### src/rtl/ws2812_pkg.sv
// rtl/ws2812_pkg.sv - shared types and timing defaults for the WS2812 frame serializer
package ws2812_pkg;

  localparam int PIX_W    = 24;
  localparam int BIT_W    = $clog2(PIX_W);
  localparam int DEF_T0H  = 32;
  localparam int DEF_T1H  = 64;
  localparam int DEF_TBIT = 100;
  localparam int DEF_TRST = 24000;

  typedef enum logic [2:0] {
    ST_IDLE,
    ST_FETCH,
    ST_LOAD,
    ST_SEND,
    ST_GAP
  } state_e;

  // One counter width serves both the bit period and the latch gap.
  function automatic int cnt_width(input int tbit, input int trst);
    int m;
    m = (tbit > trst) ? tbit : trst;
    return (m <= 2) ? 1 : $clog2(m);
  endfunction

endpackage

### src/rtl/ws2812_frame_tx_if.sv
// rtl/ws2812_frame_tx_if.sv - synchronous pixel RAM read port (1-cycle latency)
interface ws2812_frame_tx_if #(
  parameter int ADDR_W = 6
) ();
  import ws2812_pkg::*;

  logic              rd_en_out;
  logic [ADDR_W-1:0] rd_addr_out;
  logic [PIX_W-1:0]  rd_data_in;

  modport master (output rd_en_out, output rd_addr_out, input rd_data_in);
  modport slave  (input rd_en_out, input rd_addr_out, output rd_data_in);
endinterface

### src/rtl/ws2812_bit_gen.sv
// rtl/ws2812_bit_gen.sv - one NRZ bit period: high for T0H/T1H cycles, then low to TBIT
module ws2812_bit_gen #(
  parameter int T0H   = 32,
  parameter int T1H   = 64,
  parameter int TBIT  = 100,
  parameter int CNT_W = 7
) (
  input  logic clk_i,
  input  logic rst_n_i,
  input  logic start_i,
  input  logic bit_i,
  output logic pulse_o,
  output logic bit_done_o
);

  localparam logic [CNT_W-1:0] LAST = CNT_W'(TBIT - 1);
  localparam logic [CNT_W-1:0] HI0  = CNT_W'(T0H);
  localparam logic [CNT_W-1:0] HI1  = CNT_W'(T1H);

  logic             active_q, active_d;
  logic             pulse_q, pulse_d;
  logic [CNT_W-1:0] cnt_q, cnt_d, cnt_inc;

  assign cnt_inc    = cnt_q + CNT_W'(1);
  assign bit_done_o = active_q && (cnt_q == LAST);
  assign pulse_o    = pulse_q;

  always_ff @(posedge clk_i or negedge rst_n_i) begin
    if (!rst_n_i) begin
      active_q <= 1'b0;
      pulse_q  <= 1'b0;
      cnt_q    <= '0;
    end else begin
      active_q <= active_d;
      pulse_q  <= pulse_d;
      cnt_q    <= cnt_d;
    end
  end

  // The line is registered; every bit starts high, so the bit value is only
  // needed from the second cycle on, when the shift register already holds it.
  always_comb begin
    active_d = active_q;
    cnt_d    = cnt_q;
    pulse_d  = 1'b0;
    if (start_i) begin
      active_d = 1'b1;
      cnt_d    = '0;
      pulse_d  = 1'b1;
    end else if (active_q) begin
      if (cnt_q == LAST) begin
        active_d = 1'b0;
        cnt_d    = '0;
      end else begin
        cnt_d   = cnt_inc;
        pulse_d = cnt_inc < (bit_i ? HI1 : HI0);
      end
    end
  end

endmodule

### src/rtl/ws2812_frame_tx.sv
// rtl/ws2812_frame_tx.sv - fetches NUM_PIXELS GRB words and emits them as WS2812 NRZ, then the latch gap
module ws2812_frame_tx
  import ws2812_pkg::*;
#(
  parameter int NUM_PIXELS = 64,
  parameter int ADDR_W     = 6,
  parameter int T0H        = DEF_T0H,
  parameter int T1H        = DEF_T1H,
  parameter int TBIT       = DEF_TBIT,
  parameter int TRST       = DEF_TRST
) (
  input  logic              clk_in,
  input  logic              rst_n_in,
  input  logic              frame_rdy_in,
  ws2812_frame_tx_if.master ram,
  output logic              busy_out,
  output logic              done_out,
  output logic              ws2812_data_out
);

  localparam int CNT_W = cnt_width(TBIT, TRST);
  localparam logic [ADDR_W-1:0] LAST_IDX = ADDR_W'(NUM_PIXELS - 1);
  localparam logic [CNT_W-1:0]  GAP_LAST = CNT_W'(TRST - 1);

  state_e            state_q, state_d;
  logic [ADDR_W-1:0] idx_q, idx_d;
  logic [PIX_W-1:0]  sr_q, sr_d;
  logic [BIT_W-1:0]  bit_cnt_q, bit_cnt_d;
  logic [CNT_W-1:0]  gap_cnt_q, gap_cnt_d;
  logic              pending_q, pending_d;

  logic bg_start, bg_done, gap_last;

  assign gap_last        = (gap_cnt_q == GAP_LAST);
  assign ram.rd_addr_out = idx_q;

  ws2812_bit_gen #(
    .T0H   (T0H),
    .T1H   (T1H),
    .TBIT  (TBIT),
    .CNT_W (CNT_W)
  ) u_bit_gen (
    .clk_i      (clk_in),
    .rst_n_i    (rst_n_in),
    .start_i    (bg_start),
    .bit_i      (sr_q[PIX_W-1]),
    .pulse_o    (ws2812_data_out),
    .bit_done_o (bg_done)
  );

  always_ff @(posedge clk_in or negedge rst_n_in) begin
    if (!rst_n_in) begin
      state_q   <= ST_IDLE;
      idx_q     <= '0;
      sr_q      <= '0;
      bit_cnt_q <= '0;
      gap_cnt_q <= '0;
      pending_q <= 1'b0;
    end else begin
      state_q   <= state_d;
      idx_q     <= idx_d;
      sr_q      <= sr_d;
      bit_cnt_q <= bit_cnt_d;
      gap_cnt_q <= gap_cnt_d;
      pending_q <= pending_d;
    end
  end

  always_comb begin
    state_d   = state_q;
    idx_d     = idx_q;
    sr_d      = sr_q;
    bit_cnt_d = bit_cnt_q;
    gap_cnt_d = gap_cnt_q;
    pending_d = pending_q;

    // Start requests while busy collapse into one; a request on the last gap
    // cycle is consumed directly by the restart below.
    if (state_q == ST_GAP && gap_last) begin
      pending_d = 1'b0;
    end else if (frame_rdy_in && state_q != ST_IDLE) begin
      pending_d = 1'b1;
    end

    case (state_q)
      ST_IDLE: begin
        if (frame_rdy_in) begin
          state_d = ST_FETCH;
          idx_d   = '0;
        end
      end
      ST_FETCH: state_d = ST_LOAD;
      ST_LOAD: begin
        sr_d      = ram.rd_data_in;
        bit_cnt_d = BIT_W'(PIX_W - 1);
        state_d   = ST_SEND;
      end
      ST_SEND: begin
        if (bg_done) begin
          sr_d = {sr_q[PIX_W-2:0], 1'b0};
          if (bit_cnt_q != '0) begin
            bit_cnt_d = bit_cnt_q - BIT_W'(1);
          end else if (idx_q == LAST_IDX) begin
            gap_cnt_d = '0;
            state_d   = ST_GAP;
          end else begin
            idx_d   = idx_q + ADDR_W'(1);
            state_d = ST_FETCH;
          end
        end
      end
      ST_GAP: begin
        if (gap_last) begin
          gap_cnt_d = '0;
          if (pending_q || frame_rdy_in) begin
            idx_d   = '0;
            state_d = ST_FETCH;
          end else begin
            state_d = ST_IDLE;
          end
        end else begin
          gap_cnt_d = gap_cnt_q + CNT_W'(1);
        end
      end
      default: state_d = ST_IDLE;
    endcase
  end

  always_comb begin
    ram.rd_en_out = (state_q == ST_FETCH);
    busy_out      = (state_q != ST_IDLE);
    done_out      = (state_q == ST_GAP) && gap_last;
    bg_start      = (state_q == ST_LOAD) ||
                    ((state_q == ST_SEND) && bg_done && (bit_cnt_q != '0));
  end

endmodule
### src/flat_wrapper.sv
// flat-port wrapper written by rule: the top's interface ports become plain ports
module ws2812_frame_tx_flat import ws2812_pkg::*;
#(
  parameter int NUM_PIXELS = 64,
  parameter int ADDR_W     = 6,
  parameter int T0H        = DEF_T0H,
  parameter int T1H        = DEF_T1H,
  parameter int TBIT       = DEF_TBIT,
  parameter int TRST       = DEF_TRST
)
  (clk_in, rst_n_in, frame_rdy_in, busy_out, done_out, ws2812_data_out, ram_rd_en_out, ram_rd_addr_out, ram_rd_data_in);
  ws2812_frame_tx_if #(.ADDR_W(ADDR_W)) ram_i ();
  input  logic clk_in;
  input  logic rst_n_in;
  input  logic frame_rdy_in;
  output logic busy_out;
  output logic done_out;
  output logic ws2812_data_out;
  output wire logic [$bits(ram_i.rd_en_out)-1:0] ram_rd_en_out;
  output wire logic [$bits(ram_i.rd_addr_out)-1:0] ram_rd_addr_out;
  input wire logic [$bits(ram_i.rd_data_in)-1:0] ram_rd_data_in;
  assign ram_rd_en_out = ram_i.rd_en_out;
  assign ram_rd_addr_out = ram_i.rd_addr_out;
  assign ram_i.rd_data_in = ram_rd_data_in;
  ws2812_frame_tx #(.NUM_PIXELS(NUM_PIXELS), .ADDR_W(ADDR_W), .T0H(T0H), .T1H(T1H), .TBIT(TBIT), .TRST(TRST)) u_core (.clk_in(clk_in), .rst_n_in(rst_n_in), .frame_rdy_in(frame_rdy_in), .ram(ram_i), .busy_out(busy_out), .done_out(done_out), .ws2812_data_out(ws2812_data_out));
endmodule
### config.mk
export PLATFORM = ihp-sg13g2
export DESIGN_NAME = ws2812_frame_tx_flat
export DESIGN_NICKNAME = d
export VERILOG_FILES = /design/src/rtl/ws2812_pkg.sv /design/src/rtl/ws2812_frame_tx_if.sv /design/src/rtl/ws2812_bit_gen.sv /design/src/rtl/ws2812_frame_tx.sv /design/src/flat_wrapper.sv
export SDC_FILE = /design/constraint.sdc
export NUM_CORES = 1
export LEC_CHECK = 0
export BUFFER_PORTS_ARGS = -buffer_cell sg13g2_buf_2
export CORE_UTILIZATION = 45
export CTS_BUF_LIST = sg13g2_buf_4 sg13g2_buf_8
export CTS_CLUSTER_SIZE = 7
export DETAILED_ROUTE_END_ITERATION = 10
export SLEW_MARGIN = 15
export SYNTH_ARGS = -nofsm -noshare
export SYNTH_HDL_FRONTEND = slang
export SYNTH_HIERARCHICAL = 1
export SYNTH_SLANG_ARGS = --single-unit
export TNS_END_PERCENT = 30
### constraint.sdc
create_clock -name clk_in -period 1.8 [get_ports clk_in]
set_input_delay 0.54 -clock clk_in [delete_from_list [all_inputs] [get_ports clk_in]]
set_output_delay 0.54 -clock clk_in [all_outputs]
set_load 0.01 [all_outputs]
==> results.cfg, run 1 <==
[grt]
antenna_found_initial = 0
grt_pass1_vias = 3181
grt_overflow_total = 0
grt_max_degree = 17
grt_pass1_wl_um = 18960
track_usage_pct = 6.287

[timing]
tightest_slew_ns = 0.3899
rsz0062_at_grt = true
whs_ns = 0.2986
drv_fanout = 1
clock.fmax_mhz = 579.0
setup_tns_ns = 0
hold_viol = 0
skew_ns = 0.006057
min_period_ns = 1.727
slew_headroom_pct = 84.45
maxSlewViolCount = 0
setup_viol = 0
min_period_over_period_pct = 95.95

[detailed_routing]
vias = 3051
drt_iter0_markers = 200
post-route-drc-count = 0
drt_wl_total_um = 11560
dr.pass1.iters = 4
wl_per_cell_um = 24.53
postRouteAntennaNets = 0
vias_per_cell = 6.478

[floorplan]
core-area_mm2 = 0.01498
n_tap_cell = 0
chipWidth_um = 159.5
io_pins = 37
rows = 32
start_util_pct = 46.56
die-area_mm2 = 0.02544
die_h_um = 159.5

[run_status]
violations = max-fanout violations
status = finished with violations

[layout]
num_antenna_cells = 0
layout_commonest_cell = dfrbpq_1
syn2layout_area_growth_pct = 13.71
fillers = 870
num-nets-final = 491
drive_gt1_share_pct = 15.29
stdcell_count = 471
final_cell_mix = dfrbpq_1 (71), mux2_1 (50), buf_1 (45)

[yosys]
syn_nets = 405
ys_warn_count = 5
ys_seq_area_share_pct = 49.87
ys_types = 35
avgSynthCellArea_um2 = 18.45
synth_cells = 378
synth_area_mm2 = 0.006975
synth_seq_cells = 71

[pwr]
p_int_mw = 3.807
p_clk_share_pct = 23.7
power_density_mw_per_mm2 = 596.2
p_comb_share_pct = 17.0
switching_share_pct = 19.47
p_seq_share_pct = 59.3
p_leak_nw = 474.6
p_sw_mw = 0.9207
irDropWorstVdd_mv = 9.760

[place]
dpl.cell_count = 440
gp_congestion = 0.4704
io_buffer_count = 36
dp_hpwl_um = 8704

[clock_tree]
path_clk_slew_ns = 0.03
root_buffer = buf_4
h-tree-depth = 4
cts.sinks = 71
numCtsBuffers = 17
cts_tree = built
cts_buffer_depth = 2
clock_latency_ns = 0.33
cts_hold_buf = 0

[critical_path]
start_kind = flop
crit_type = reg2out
crit_family = simple AND/OR/NAND/NOR gates
crit_fanout = 5
crit_buf_inv = 1
cp_slowest_cell = dfrbpq_1
worst-endpoint-required_ns = 1.26
critPathMaxStageDelay_ns = 0.22
path_cells = nand3_1, nor4_2, and3_1, buf_2
worstSetupEndpointType = primary output
crit_arrival_ns = 1.19

[run]
cap_viol_max_count = 0

[min_path]
hold_class = reg2reg
[sequential cells by signal, summed over array words and instances, names as in the netlist, 3 cells and up]
signal                  flops
u_core/sr_q                24
u_core/gap_cnt_q           15
u_core/u_bit_gen/cnt_q     15
u_core/ram.rd_addr_out      6
u_core/bit_cnt_q            5
u_core/state_q              3
[layout make-up]
type                    instances  area, um2  share of cell area, %
flip-flops and latches         71       3478                  43.86
clock inverters                 9      48.99                 0.6177
clock buffers                  17      391.9                  4.942
repair buffers                 85      718.5                  9.060
multi-input cells             274       3211                  40.49
inverters                      15      81.65                  1.030
[per-layer routing]
metal / wire, um / up-vias / part of all wire [%] / global-route usage, %
Metal5: 0 / - / 0 / 0
Metal4: 176 / 0 / 1.5 / 0
Metal3: 5334 / 50 / 46 / 10.49
Metal2: 6044 / 1396 / 52 / 15.19
Metal1: - / 1605 / - / -
[stage by stage]
step | worst slack (ns) | instance area [um2] | util [%] | power (mW)
global route | -0.01642 | 7931 | 52.94 | 4.947
detailed placement | 0.09106 | 7426 | 49.58 | 3.629
CTS | 0.01207 | 7882 | 52.62 | 4.767
global placement | 0.1392 | 7426 | 49.58 | 3.599
finish | 0.07290 | 7931 | 52.94 | 4.728
floorplan | 0.2011 | 6975 | - | 3.414
[repair_timing]
item / CTS / global route
pin swaps: 2 / 2
endpoints found under the setup margin: 1 / 26
setup buffers: 2 / 3
endpoints found under the hold margin: 0 / 0
resized for setup: 0 / 4
[tightest hold or removal path: stages, from the launching register on]
cell and delay, ns:
dfrbpq_1 0.19, a21oi_1 0.05, nor2_1 0.03
[path summary, 6_finish.rpt]
kind | start | to | slack [ns] | cells past startpoint
setup reg to reg | u_core/u_bit_gen/active_q$_DFF_PN0_ | u_core/gap_cnt_q[2]$_DFFE_PN0P_ | 0.16 | 9
max in group asynchronous | rst_n_in | u_core/u_bit_gen/active_q$_DFF_PN0_ | 0.87 | 3
min in group asynchronous | rst_n_in | u_core/bit_cnt_q[4]$_DFFE_PN0P_ | 0.41 | 1
hold reg to reg | u_core/pending_q$_DFFE_PN0P_ | u_core/pending_q$_DFFE_PN0P_ | 0.30 | 2
setup / recovery | u_core/gap_cnt_q[10]$_DFFE_PN0P_ | done_out | 0.07 | 4
hold / removal | u_core/pending_q$_DFFE_PN0P_ | u_core/pending_q$_DFFE_PN0P_ | 0.30 | 2
[synthesized netlist by cell type (all sizes together)]
cell type   n  area (um2)
buf        18       230.4
and4        8       117.9
a22oi       4       43.39
nor2       22       166.9
nor3       10       90.72
o21ai      33       299.4
nor2b       6       54.43
xor2        6       87.09
dfrbpq     71        3478
xnor2       3       43.55
a21oi      21       206.8
nand2      22       163.3
nand2b      7       63.50
a221oi      2       29.03
mux2       51       927.2
and3        8       101.6
nand4      17       185.1
nor4       10       130.6
nand3b      3       38.10
and2        9       81.65
inv        15       81.65
a21o       11       141.5
nand3      13       117.9
or3         6       76.20
or2         2       18.14
[power groups by stage]
stage          clock network (mW)  logic [mW]  registers (mW)
6_report                     1.12       0.803            2.80
5_1_grt                      1.22       0.888            2.84
4_1_cts                      1.15       0.808            2.81
3_5_place_dp                    0       0.803            2.83
3_3_place_gp                    0       0.780            2.82
2_1_floorplan                   0       0.620            2.79
[cells by family after synthesis]
| logic type | synth area share (%) |
|---|---|
| AOI/OAI and AO/OA | 10.33 |
| xor gates and xnor gates | 1.873 |
| buffers and inverters | 4.475 |
| DFF | 49.87 |
| muxes | 13.29 |
| and+or+nand+nor | 20.16 |
No activity file was read; power rests on OpenSTA's default activity.
==> inputs of run 2 (changes only) <==
clock period = 1.6 ns   (was 1.8 ns; I/O delays follow)
==> run 2 against run 1 <==
Compared with the run above: the flow still finishes with violations (max-fanout violations); global-route usage rose by 0.13 points; register-to-register slack worse by 0.04 ns; worst setup slack got worse by 0.052 ns; critical endpoint unchanged; largest power group unchanged; highest routed layer unchanged.
==> results.cfg, run 2 (same netlist as run 1, synthesis figures left out) <==
[critical_path]
crit_fanout = 3
crit_buf_inv = 1
reg2reg_to = u_core/gap_cnt_q[4]$_DFFE_PN0P_
start_kind = flop
crit_type = reg2out
crit_family = simple AND/OR/NAND/NOR gates
path_cells = nand3_1, nor4_2, and3_1, buf_2
worstReg2RegStart = u_core/u_bit_gen/cnt_q[8]$_DFFE_PN0P_
worstSetupEndpointType = primary output
worst-endpoint-required_ns = 1.12
critPathMaxStageDelay_ns = 0.20
crit_arrival_ns = 1.10
reg2reg_depth = 8
r2r_slack_ns = 0.12
cp_slowest_cell = nor4_2

[pwr]
switching_share_pct = 19.52
p_seq_share_pct = 58.8
p_clk_share_pct = 23.8
p_sw_mw = 1.043
p_leak_nw = 473.4
p_comb_share_pct = 17.4
power_density_mw_per_mm2 = 659.3
irDropWorstVdd_mv = 7.597
p_int_mw = 4.300

[layout]
num_antenna_cells = 0
layout_commonest_cell = dfrbpq_1
largest_reg_flops = 24
top_regs = u_core/sr_q x24, u_core/gap_cnt_q x15, u_core/u_bit_gen/cnt_q x15
drive_gt1_share_pct = 17.24
num-nets-final = 513
final_cell_mix = dfrbpq_1 (65), buf_1 (61), mux2_1 (50)
top_register = u_core/sr_q
multi_input_area_mm2 = 0.003213
syn2layout_area_growth_pct = 16.21
fin_util_pct = 54.11
seqCellArea_mm2 = 0.003489
fillers = 840

[detailed_routing]
dr.pass1.iters = 4
post-route-drc-count = 0
wl_per_cell_um = 24.29
wl_metal3_um = 5516
vias = 3125
top_layer = Metal4
wl_metal2_um = 6168
vias_per_cell = 6.339
postRouteAntennaNets = 0
drt_iter0_markers = 161
metal4_length_um = 292
drt_wl_total_um = 11980

[timing]
skew_ns = 0.006393
tightest_slew_ns = 0.2702
min_period_over_period_pct = 98.68
clock.fmax_mhz = 633.3
maxSlewViolCount = 0
slew_headroom_pct = 89.22
min_period_ns = 1.579
hold_viol = 0
setup_viol = 0
setup_tns_ns = 0
drv_fanout = 1
rsz0062_at_grt = true

[floorplan]
n_tap_cell = 0
core-area_mm2 = 0.01498
start_util_pct = 46.56
rows = 32
io_pins = 37
die_h_um = 159.5
chipWidth_um = 159.5
die-area_mm2 = 0.02544

[grt]
antenna_found_initial = 0
grt_overflow_total = 0
track_usage_pct = 6.418
grt_max_degree = 17
grt_pass1_wl_um = 19080
grt_pass1_vias = 3226

[clock_tree]
cts_buffer_depth = 2
h-tree-depth = 4
cts.sinks = 71
path_clk_slew_ns = 0.03
cts_tree = built
clock_latency_ns = 0.33
numCtsBuffers = 17
root_buffer = buf_4

[place]
dp_hpwl_um = 8910
io_buffer_count = 36
gp_congestion = 0.4652

[run_status]
status = finished with violations
violations = max-fanout violations

[min_path]
hold_end = u_core/bit_cnt_q[3]$_DFFE_PN0P_
hold_depth = 2
hold_class = reg2reg
holdCritStartpoint = u_core/bit_cnt_q[3]$_DFFE_PN0P_

[run]
cap_viol_max_count = 0
-- run 2: cell types whose count changed in the layout (fill, tap and decap cells not counted), moves of 6 or more --
cell,previous run,this run
buf_1,45,61
dfrbpq_2,0,6
dfrbpq_1,71,65
buf_2,38,44
-- run 2: through the flow --
step                      instances  instance area [um2]  hold WS (ns)  total power, mW  setup slack [ns]
after global routing            493                 8105        0.3107            5.588          -0.07049
after detailed placement        451                 7508        0.2853            4.096           0.01567
after CTS                       483                 8003        0.2945            5.389         0.0008114
final                           493                 8105        0.2939            5.343           0.02109
after global placement          451                 7508        0.2834            4.069           0.04928
after floorplan                 378                 6975        0.2710            3.841          0.001096
-- run 2: worst max path at each step --
| stage | start | depth (start not counted) | slack [ns] | endpoint |
|---|---|---|---|---|
| 6_report | u_core/gap_cnt_q[12]$_DFFE_PN0P_ | 4 | 0.02 | done_out |
| 5_1_grt | u_core/gap_cnt_q[11]$_DFFE_PN0P_ | 4 | -0.07 | done_out |
| 4_1_cts | u_core/gap_cnt_q[6]$_DFFE_PN0P_ | 4 | 0.0008 | done_out |
| 3_5_place_dp | u_core/u_bit_gen/cnt_q[11]$_DFFE_PN0P_ | 8 | 0.02 | u_core/gap_cnt_q[4]$_DFFE_PN0P_ |
| 3_3_place_gp | u_core/u_bit_gen/cnt_q[11]$_DFFE_PN0P_ | 8 | 0.05 | u_core/gap_cnt_q[4]$_DFFE_PN0P_ |
| 2_1_floorplan | u_core/u_bit_gen/cnt_q[5]$_DFFE_PN0P_ | 10 | 0.001 | u_core/u_bit_gen/cnt_q[0]$_DFFE_PN0P_ |
-- run 2: timing repair --
action / in CTS / in global routing
gates cloned: 0 / 0
hold endpoints to repair: 0 / 0
setup buffers: 6 / 10
endpoints found under the setup margin: 1 / 35
resized for setup: 5 / 6
hold buffers: 0 / 0
pin swaps: 7 / 9
-- run 2: worst min-delay path: stages (launching register included) --
cell      delay (ns)
dfrbpq_1        0.18
nand2_1         0.04
o21ai_1         0.04
-- run 2: cell type report --
class                   count  area share (%)
inverters                  15           1.007
clock inverters             9          0.6044
flip-flops and latches     71           43.05
clock buffers              17           4.835
multi-input cells         274           39.65
repair buffers            107           10.86
-- run 2: power by group through the flow --
stage | Clock (mW) | Sequential, mW | Combinational (mW)
after CTS | 1.31 | 3.14 | 0.939
after detailed placement | 0 | 3.16 | 0.932
final | 1.27 | 3.14 | 0.930
after floorplan | 0 | 3.14 | 0.697
after global placement | 0 | 3.16 | 0.913
after global routing | 1.38 | 3.18 | 1.03
-- run 2: routing by layer --
| layer | up-vias | track usage, % |
|---|---|---|
| Metal1 | 1642 | - |
| Metal2 | 1420 | 15.54 |
| Metal5 | - | 0 |
| Metal4 | 0 | 0 |
| Metal3 | 63 | 10.68 |
==> inputs of run 3 (changes only) <==
==> constraint.sdc (replaced) <==
create_clock -name clk_in -period 1.6 [get_ports clk_in]
set_input_delay 0.24 -clock clk_in [delete_from_list [all_inputs] [get_ports clk_in]]
set_output_delay 0.24 -clock clk_in [all_outputs]
set_load 0.01 [all_outputs]
==> run 3 against run 2 <==
Compared with the run above: via count shrank 0.51%; critical path type is now reg2reg; non-clock buffer count shrank 17; first-iteration DRC count shrank 9.3%; sequential power is essentially flat; clock skew shrank 0.0015 ns; highest routed layer unchanged; die area is the same; critical endpoint is now u_core/gap_cnt_q[5]$_DFFE_PN0P_; sequential share of layout area grew 0.58 points; critical path depth grew 4; the run still ends with max-fanout violations unresolved; cell count shrank 3.4%; core utilization shrank 0.88 points; global-route usage grew 0.12 points.
==> results.cfg, run 3 (same netlist as run 1, synthesis figures left out) <==
[floorplan]
io_pins = 37
core-area_mm2 = 0.01498
chipWidth_um = 159.5
die_h_um = 159.5
rows = 32
n_tap_cell = 0
die-area_mm2 = 0.02544
start_util_pct = 46.56

[pwr]
p_seq_share_pct = 58.8
switching_share_pct = 19.81
power_density_mw_per_mm2 = 672.8
p_leak_nw = 482.3
irDropWorstVdd_mv = 12.76
p_total_mw = 5.364
p_sw_mw = 1.063
p_comb_share_pct = 17.5
p_clk_share_pct = 23.7
p_int_mw = 4.300

[layout]
top_regs = u_core/sr_q x24, u_core/gap_cnt_q x15, u_core/u_bit_gen/cnt_q x15
final_cell_mix = dfrbpq_1 (71), mux2_1 (50), buf_2 (46)
syn2layout_area_growth_pct = 14.31
fillers = 824
num-nets-final = 496
top_register = u_core/sr_q
layout_commonest_cell = dfrbpq_1
num_antenna_cells = 0
drive_gt1_share_pct = 16.60
largest_reg_flops = 24
fin_area_mm2 = 0.007972

[grt]
track_usage_pct = 6.537
grt_pass1_wl_um = 19720
antenna_found_initial = 0
grt_overflow_total = 0
grt_pass1_vias = 3249
grt_max_degree = 17

[timing]
layout_setup_ws_ns = 0.1096
setup_viol = 0
clock.fmax_mhz = 671.0
maxSlewViolCount = 0
slew_headroom_pct = 88.73
skew_ns = 0.004900
min_period_over_period_pct = 93.15
min_period_ns = 1.490
setup_tns_ns = 0
drv_fanout = 1
tightest_slew_ns = 0.2825
rsz0062_at_grt = false
hold_viol = 0
whs_ns = 0.09973

[clock_tree]
root_buffer = buf_4
clock_latency_ns = 0.33
cts_tree = built
cts_hold_buf = 0
cts.sinks = 71
numCtsBuffers = 17
cts_buffer_depth = 2
h-tree-depth = 4
path_clk_slew_ns = 0.03

[detailed_routing]
drt_wl_total_um = 11960
vias_per_cell = 6.532
drt_iter0_markers = 146
wl_per_cell_um = 25.13
vias = 3109
post-route-drc-count = 0
wl_metal2_um = 6423
metal4_length_um = 157
dr.pass1.iters = 4
postRouteAntennaNets = 0
wl_metal3_um = 5379

[critical_path]
worstSetupEndpointType = flop
crit_start = u_core/u_bit_gen/cnt_q[11]$_DFFE_PN0P_
crit_type = reg2reg
worstReg2RegStart = u_core/u_bit_gen/cnt_q[11]$_DFFE_PN0P_
worst-endpoint-required_ns = 1.81
crit_fanout = 8
crit_arrival_ns = 1.70
start_kind = flop

[place]
dpl_worst_slack_ns = 0.01570
gp_congestion = 0.4653
io_buffer_count = 36
dp_hpwl_um = 9046
placed_cell_area_mm2 = 0.007481

[run_status]
violations = max-fanout violations
status = finished with violations

[min_path]
holdCritStartpoint = ram_rd_data_in[0]
hold_class = in2reg

[run]
cap_viol_max_count = 0
==> run 3: cell types whose count changed in the layout (fill, tap and decap cells not counted), moves of 2 or more <==
cell and change:
buf_1 -18, buf_2 +2, dfrbpq_1 +6, dfrbpq_2 -6
==> run 3: final cells by class <==
cell class | count | area (um2) | area share, %
Timing Repair Buffer | 90 | 753.0 | 9.445
Sequential cell | 71 | 3478 | 43.63
Clock buffer | 17 | 391.9 | 4.916
Multi-Input combinational cell | 274 | 3219 | 40.37
Clock inverter | 9 | 48.99 | 0.6145
Inverter | 15 | 81.65 | 1.024
==> run 3: path summary, 6_finish.rpt <==
kind,endpoint,slack (ns),depth (start not counted)
worst max-delay path,u_core/gap_cnt_q[5]$_DFFE_PN0P_,0.11,8
worst min-delay path,u_core/sr_q[0]$_DFFE_PN0P_,0.1,3
worst max register to register,u_core/gap_cnt_q[5]$_DFFE_PN0P_,0.11,8
worst min register to register,u_core/pending_q$_DFFE_PN0P_,0.30,2
max in group asynchronous,u_core/u_bit_gen/active_q$_DFF_PN0_,0.97,3
min in group asynchronous,u_core/sr_q[9]$_DFFE_PN0P_,0.16,1
==> run 3: worst max-delay path: stages (launching register included) <==
cell	delay, ns
dfrbpq_1	0.22
nor4_2	0.17
and4_2	0.25
and4_1	0.19
a21oi_1	0.11
a21o_1	0.14
buf_2	0.12
o21ai_1	0.12
o21ai_1	0.07
==> run 3: through the flow <==
step,utilization [%],instances
after floorplan,-,378
after global placement,49.94,448
after detailed placement,49.94,448
after CTS,52.88,474
after global routing,53.22,476
final,53.22,476
==> run 3: power by group through the flow <==
| stage | logic [mW] | clock network (mW) | registers [mW] |
|---|---|---|---|
| global placement | 0.906 | 0 | 3.16 |
| detailed placement | 0.926 | 0 | 3.17 |
| finish | 0.940 | 1.27 | 3.15 |
| global route | 1.04 | 1.38 | 3.19 |
| CTS | 0.937 | 1.30 | 3.15 |
| floorplan | 0.697 | 0 | 3.14 |
==> run 3: per-layer routing <==
layer / GRT usage [%] / share of wire (%)
Metal3: 10.53 / 45
Metal2: 16.28 / 54
Metal5: 0 / 0
Metal4: 0 / 1.3
==> run 3: timing repair <==
| action | CTS | global route |
|---|---|---|
| gates resized for setup | 0 | 4 |
| setup buffers | 0 | 2 |
| setup endpoints to repair | 0 | 37 |
